$ cat config.mk
export PLATFORM = ihp-sg13g2
export DESIGN_NAME = mux_sel_arbiter
export DESIGN_NICKNAME = d
export VERILOG_FILES = /design/src/rtl/mux_sel_arbiter.sv
export SDC_FILE = /design/constraint.sdc
export NUM_CORES = 1
export LEC_CHECK = 0
export BUFFER_PORTS_ARGS = -buffer_cell sg13g2_buf_4
export CAP_MARGIN = 20
export CORE_AREA = 18 18 81 84
export DETAILED_ROUTE_END_ITERATION = 7
export DIE_AREA = 0 0 99 102
export SLEW_MARGIN = 15
export SYNTH_ARGS = -nofsm -noshare
export SYNTH_HDL_FRONTEND = slang
export SYNTH_SLANG_ARGS = --single-unit
export TNS_END_PERCENT = 20
$ cat constraint.sdc
create_clock -name clk_i -period 1.8 [get_ports clk_i]
set_clock_uncertainty 0.2 [all_clocks]
set_input_delay 0.27 -clock clk_i [delete_from_list [all_inputs] [get_ports clk_i]]
set_output_delay 0.27 -clock clk_i [all_outputs]
set_load 0.1 [all_outputs]
$ cat src/rtl/mux_sel_arbiter.sv
// rtl/mux_sel_arbiter.sv - Round-robin arbiter driving the select pair of a 4:1 mux stage
module mux_sel_arbiter #(
    parameter int unsigned MAX_HOLD = 8,
    parameter int unsigned CNT_W    = 4
) (
    input  logic       clk_i,
    input  logic       rst_n_i,
    input  logic [3:0] req_i,
    input  logic       done_i,
    output logic [3:0] grant_o,
    output logic       valid_o,
    output logic       select1_o,
    output logic       select2_o,
    output logic       preempt_o
);

    typedef enum logic {IDLE, BUSY} state_t;

    localparam bit                 PREEMPT_EN = (MAX_HOLD != 0);
    localparam int unsigned        HOLD_LAST  = (MAX_HOLD == 0) ? 0 : MAX_HOLD - 1;
    localparam logic [CNT_W-1:0]   CNT_LAST   = CNT_W'(HOLD_LAST);
    localparam logic [CNT_W-1:0]   CNT_MAX    = {CNT_W{1'b1}};

    state_t           state_q, state_d;
    logic [3:0]       grant_q, grant_d;
    logic             valid_q, valid_d;
    logic [1:0]       sel_q, sel_d;
    logic             preempt_q, preempt_d;
    logic [CNT_W-1:0] cnt_q, cnt_d;
    logic [1:0]       last_q, last_d;

    logic       win_found;
    logic [1:0] win_idx;
    logic [1:0] cand;
    logic       rel_done, rel_drop, rel_hold, others_req;

    // Scan last+1, last+2, ... so the previous owner is considered last.
    always_comb begin
        win_found = 1'b0;
        win_idx   = last_q;
        cand      = last_q;
        for (int k = 1; k <= 4; k++) begin
            cand = last_q + 2'(k);
            if (!win_found && req_i[cand]) begin
                win_found = 1'b1;
                win_idx   = cand;
            end
        end
    end

    always_comb begin
        others_req = |(req_i & ~grant_q);
        rel_done   = done_i;
        rel_drop   = !req_i[sel_q];
        rel_hold   = PREEMPT_EN && (cnt_q == CNT_LAST) && others_req;
    end

    always_comb begin
        state_d   = state_q;
        grant_d   = grant_q;
        valid_d   = valid_q;
        sel_d     = sel_q;
        preempt_d = 1'b0;
        cnt_d     = cnt_q;
        last_d    = last_q;
        case (state_q)
            IDLE: begin
                if (win_found) begin
                    state_d = BUSY;
                    grant_d = 4'b0001 << win_idx;
                    valid_d = 1'b1;
                    sel_d   = win_idx;
                    cnt_d   = '0;
                end
            end
            BUSY: begin
                cnt_d = (cnt_q == CNT_MAX) ? cnt_q : cnt_q + 1'b1;
                // Release always lands in IDLE, which provides the guard gap.
                if (rel_done || rel_drop || rel_hold) begin
                    state_d   = IDLE;
                    grant_d   = 4'b0000;
                    valid_d   = 1'b0;
                    last_d    = sel_q;
                    preempt_d = rel_hold && !rel_done && !rel_drop;
                end
            end
            default: state_d = IDLE;
        endcase
    end

    always_ff @(posedge clk_i or negedge rst_n_i) begin
        if (!rst_n_i) begin
            state_q   <= IDLE;
            grant_q   <= 4'b0000;
            valid_q   <= 1'b0;
            sel_q     <= 2'b00;
            preempt_q <= 1'b0;
            cnt_q     <= '0;
            last_q    <= 2'd3;
        end else begin
            state_q   <= state_d;
            grant_q   <= grant_d;
            valid_q   <= valid_d;
            sel_q     <= sel_d;
            preempt_q <= preempt_d;
            cnt_q     <= cnt_d;
            last_q    <= last_d;
        end
    end

    assign grant_o   = grant_q;
    assign valid_o   = valid_q;
    assign select1_o = sel_q[0];
    assign select2_o = sel_q[1];
    assign preempt_o = preempt_q;

endmodule

==> summary.md, run 1 <==
| Metric | Value |
|---|---|
| Outcome | finished, final reports clean |
| Library cells used by synthesis | 25 |
| Vias per std cell | 6.11 |
| Cell area after synthesis | 0.00151 mm² |
| Initial Util | 37.6% |
| Sequential share of the synthesized area | 48.8% |
| CP Launch Type | flip-flop |
| Largest net degree at the start of global routing | 9 |
| Critical path arrival | 1260 ps |
| Critical-path cell list | mux2_1 > a22oi_1 > a22oi_1 > mux2_1 |
| Total negative setup slack | 0 ps |
| GR Overflow Total | 0 |
| Synth-to-layout area growth | 17.1% |
| Hold Fails Final Rpt | 0 |
| Post-DRT Antenna Nets | 0 |
| Final worst-path cycle share | 76.9% |
| Num rows | 17 |
| Final #Nets | 122 |
| Maximum vdd ir drop | 0.00454 V |
| P per Cell Area | 878 mW/mm² |
| Post-CTS Resized | 0 |
| R2R cell count | 4 |
| Synth Instances | 91 |
| Tap cell count | 0 |
| Die span in x | 99 µm |
| Global-route wire length before repair | 4460 µm |
| Iteration-0 DRC Markers | 33 |
| Critical path's slowest cell | dfrbpq_1 |
| Initial antenna violation count | 0 |
| Hold slack | 81.2 ps |
| Die Footprint | 0.0101 mm² |
| Share of layout cells above drive strength 1 | 17.5% |
| CP max stage delay | 240 ps |
| Clk sinks | 15 |
| Design Power | 1.55 mW |
| Worst skew pair latency | 190 ps |
| Shortest period the worst path allows | 1380 ps |
| CP Max Fanout | 6 |
| CTS Buf Count | 5 |
| WL/cell | 23.8 µm |
| Yosys reg bits | 15 |
| Fmax achieved | 722 MHz |
| Final non-filler cell area | 0.00176 mm² |
| Postcts setup bufs | 0 |
| Drt pass-1 iters | 4 |
| Post-Syn Area per Cell | 16.5 µm² |
| Io pins | 15 |
| Clk buf depth | 2 |
| Worst Path Buf+Inv | 0 |
| Routed via count | 696 |
| Kind of cell adding the most delay to the critical path | compound AO/OA/AOI/OAI gates |
| Worst slew pin tran | 361 ps |
| Drt drc | 0 |
| Chip Height | 102 µm |
| Root Buffer | buf_2 |
| Total wire length | 2710 µm |
| Leak pwr | 144 nW |
| Slew Viols, Final | 0 |
| Setup Viol. Count Final | 0 |
| Core ar. | 0.00401 mm² |
| Worst-path clk slew | 50 ps |
| H-tree depth | 2 |
| Crit. Startpoint | sel_q[0]$_DFFE_PN0P_ |
| Setup CP Type | reg2reg |
| Slew HR | 85.6% |
| Post-CTS Hold Buffers | 0 |
| HP Class | in2async |
| Required @ worst endpoint | 1680 ps |
| PortBufs | 14 |
| DPL Wire Length | 2050 µm |
| Syn nets | 98 |
| Reg2reg end | last_q[0]$_DFFE_PN1P_ |
| R2r setup slk | 420 ps |
| Setup repair after global routing missed its margin | no |
| Max-fanout violation count | 0 |
| CTS tree | done |
| Vias in the first global route | 731 |
| Crit end category | flip-flop |
| YS warnings | 1 |
| RePlAce Congestion | 0.457 |
| Crit path depth | 4 |
| Placed Area | 0.00171 mm² |
| # fillers | 269 |
| Gr usage total | 4.22% |
| Critical R2R Launch | sel_q[0]$_DFFE_PN0P_ |
| Max Cap Viol | 0 |
| Ant. Diodes | 0 |
-- worst max-delay path by stage --
stage / endpoint / slack (ps)
finish: last_q[0]$_DFFE_PN1P_ / 420
global route: last_q[1]$_DFFE_PN1P_ / 300
CTS: last_q[1]$_DFFE_PN1P_ / 400
detailed placement: grant_o[0]$_DFFE_PN0P_ / 320
global placement: grant_o[1]$_DFFE_PN0P_ / 320
floorplan: last_q[0]$_DFFE_PN1P_ / 260
-- layout by cell type, fill, tap and decap left out, drive strengths merged, types with 3 or more instances in the layout --
master / instances
inv: 5
buf: 25
o21ai: 6
nor3: 3
nor2b: 4
nand2b: 5
nand3: 5
nor2: 9
a21o: 5
a21oi: 9
a221oi: 4
dfrbpq: 15
mux2: 4
nand2: 3
-- per-layer routing --
metal	vias up	wire (µm)	GRT usage, %
Metal5	-	0	0
Metal1	385	-	-
Metal4	0	68	0
Metal3	12	1130	6.35
Metal2	299	1510	11.0
-- logic make-up after synthesis --
kind of cell,share of synthesized area [%]
and+or+nand+nor,23.7
muxes,4.82
AOI/OAI and AO/OA,18.6
DFF,48.8
buffers and inverters,4.10
-- area by class of cell --
cell class / instances / area, µm² / area share, %
clock inverter: 1 / 5.44 / 0.309
inverter: 4 / 21.8 / 1.23
multi-input combinational: 69 / 709 / 40.2
sequential: 15 / 735 / 41.7
timing repair buffer: 20 / 247 / 14.0
clock buffer: 5 / 45.4 / 2.57
-- flip-flops by register name, indices dropped and copies added (netlist names) --
name and flops:
last_q 2, grant_o 4, preempt_o 1, state_q 1
sel_q 2, valid_o 1, cnt_q 4
-- stage by stage --
stage	worst slack (ps)	std cells	util (%)
2_1_floorplan	257	91	-
3_3_place_gp	323	108	42.7
3_5_place_dp	319	108	42.7
4_1_cts	403	114	44.0
5_1_grt	300	114	44.0
6_report	415	114	44.0
-- power by group --
group          internal, mW  switching [mW]  total (mW)
Combinational         0.240           0.421       0.661
Clock                0.0566          0.0794       0.136
Sequential            0.652          0.0991       0.751
-- worst reg2reg max path, delay by kind of cell, from the launching register on --
| family | cells | stage delay, ps |
|---|---|---|
| AOI/OAI and AO/OA | 2 | 470 |
| muxes | 2 | 360 |
| DFF | 1 | 240 |
-- synth_stat cells, drive strengths merged --
master	instances	area [µm²]
dfrbpq	15	735
a21oi	9	81.6
nor2	9	65.3
o21ai	6	54.4
a21o	5	63.5
nand2b	5	45.4
nand3	5	45.4
a221oi	4	58.1
inv	4	21.8
mux2	4	72.6
nor2b	4	36.3
buf	3	39.9
nand2	3	21.8
nor3	3	34.5
a22oi	2	21.7
and2	2	18.1
and3	2	25.4
or2	2	18.1
nand3b	1	12.7
nand4	1	10.9
nor4	1	10.9
or3	1	12.7
No activity file was read; power rests on OpenSTA's default activity.
==> run 2, diff against run 1 <==
- clock period: 1.8 -> 1.3 ns (I/O delays scaled with it)
==> summary.md, run 2 (synthesized netlist as in run 1, its figures left out) <==
| Metric | Value |
|---|---|
| HP Class | in2async |
| CTS Buf Count | 5 |
| Post-DRT Antenna Nets | 0 |
| Reg2reg end | valid_o$_DFFE_PN0P_ |
| R2R cell count | 5 |
| Setup ws final | 88.1 ps |
| Max-fanout violation count | 0 |
| CTS tree | done |
| GR Overflow Total | 0 |
| Iteration-0 DRC Markers | 67 |
| Seq pwr share | 46.8% |
| Required @ worst endpoint | 1170 ps |
| Worst slew pin tran | 210 ps |
| Sw frac | 38.3% |
| Clk sinks | 15 |
| R2r setup slk | 90 ps |
| H-tree depth | 2 |
| CP endpoint | valid_o$_DFFE_PN0P_ |
| Hold slack | 17.4 ps |
| Share of layout cells above drive strength 1 | 23.0% |
| Core ar. | 0.00401 mm² |
| Setup CP Type | reg2reg |
| WL/cell | 22.7 µm |
| Critical path's slowest cell | dfrbpq_2 |
| Slew Viols, Final | 0 |
| Commonest non-fill, non-tap cell in the layout | buf_4 |
| Vias in the first global route | 732 |
| Outcome | finished, final reports clean |
| Maximum vdd ir drop | 0.00834 V |
| Final worst-path cycle share | 93.2% |
| Final #Nets | 128 |
| Most frequent cells in the layout | 14 x buf_4, 12 x buf_1, 9 x nor2_1, 9 x a21oi_1, 9 x dfrbpq_1 |
| Total wire length | 2760 µm |
| Root Buffer | buf_2 |
| Most common cell on crit path | a22oi_1 |
| Synth-to-layout area growth | 21.9% |
| Vias per std cell | 6.11 |
| Crit end category | flip-flop |
| Gate power share | 43.8% |
| P per Cell Area | 1210 mW/mm² |
| CP Max Fanout | 5 |
| Critical-path cell list | mux2_1 > a22oi_1 > a22oi_1 > buf_1 > nor2b_1 |
| Worst skew pair latency | 190 ps |
| Drt drc | 0 |
| Shortest period the worst path allows | 1210 ps |
| Global-route wire length before repair | 4580 µm |
| Clk buf depth | 2 |
| PortBufs | 14 |
| Clock Power Share | 9.4% |
| Ant. Diodes | 0 |
| Io pins | 15 |
| Crit. Startpoint | sel_q[0]$_DFFE_PN0P_ |
| Die Footprint | 0.0101 mm² |
| Fmax achieved | 825 MHz |
| Routed via count | 746 |
| Hold Fails Final Rpt | 0 |
| RePlAce Congestion | 0.451 |
| Tap cell count | 0 |
| Drt pass-1 iters | 4 |
| Slew HR | 91.6% |
| Chip Height | 102 µm |
| Total negative setup slack | 0 ps |
| CP Launch Type | flip-flop |
| Net Sw Power | 851 µW |
| Power Internal | 1.37 mW |
| Worst-path clk slew | 60 ps |
| Initial Util | 37.6% |
| Initial antenna violation count | 0 |
| Largest net degree at the start of global routing | 9 |
| Setup Viol. Count Final | 0 |
| CP max stage delay | 220 ps |
| Leak pwr | 143 nW |
| Setup repair after global routing missed its margin | no |
| Gr usage total | 4.28% |
| Critical R2R Launch | sel_q[0]$_DFFE_PN0P_ |
| Die span in x | 99 µm |
| Post-CTS Hold Buffers | 0 |
| Critical path arrival | 1080 ps |
| Num rows | 17 |
| DPL Wire Length | 2110 µm |
| Place WS | 9.24 ps |
| Max Cap Viol | 0 |
-- run 2: through the flow --
step                      power [mW]  cell area, µm²  util (%)  cells
after global routing            2.34            1840      45.8    122
final                           2.22            1840      45.8    122
after CTS                       2.23            1830      45.7    122
after floorplan                 1.76            1520         -     91
after detailed placement        2.02            1770      44.1    114
after global placement          2.00            1770      44.1    114
-- run 2: metal layers --
metal   track usage (%)  up-vias  wire (µm)
Metal1                -      400          -
Metal2             11.0      329       1540
Metal5                0        -          0
Metal3             6.54       17       1180
Metal4                0        0         43
-- run 2: layout make-up --
class,count,area [µm²]
clock buffers,7,59.9
clock inverters,1,5.44
fillers,253,2170
inverters,4,21.8
multi-input cells,69,709
flip-flops and latches,15,746
repair buffers,26,294
-- run 2: power by group through the flow --
stage	combinational, mW	sequential, mW	clock (mW)
CTS	0.976	1.04	0.213
floorplan	0.400	1.36	0
global route	1.05	1.06	0.234
detailed placement	0.971	1.05	0
global placement	0.959	1.05	0
finish	0.974	1.04	0.208
-- run 2: how the worst min path moves through the flow --
stage / startpoint / to / slack [ps] / cells after the start
floorplan: rst_n_i / cnt_q[0]$_DFFE_PN0P_ / 90 / 0
global placement: valid_o$_DFFE_PN0P_ / valid_o$_DFFE_PN0P_ / 100 / 2
detailed placement: valid_o$_DFFE_PN0P_ / valid_o$_DFFE_PN0P_ / 110 / 2
CTS: rst_n_i / cnt_q[0]$_DFFE_PN0P_ / 10 / 1
global route: rst_n_i / cnt_q[0]$_DFFE_PN0P_ / 1 / 1
finish: rst_n_i / cnt_q[0]$_DFFE_PN0P_ / 20 / 1
-- run 2: worst max-delay path, delay by kind of cell, from the launching register on --
family / cells / cell delay, ps
AO/OA/AOI/OAI: 2 / 310
flip-flops: 1 / 220
multiplexers: 1 / 150
buffers and inverters: 1 / 130
AND/OR/NAND/NOR: 1 / 100
-- run 2: what timing repair did --
action                                  in CTS  in global routing
endpoints found under the setup margin       0                  3
setup buffers                                0                  0
resized for setup                            0                  1
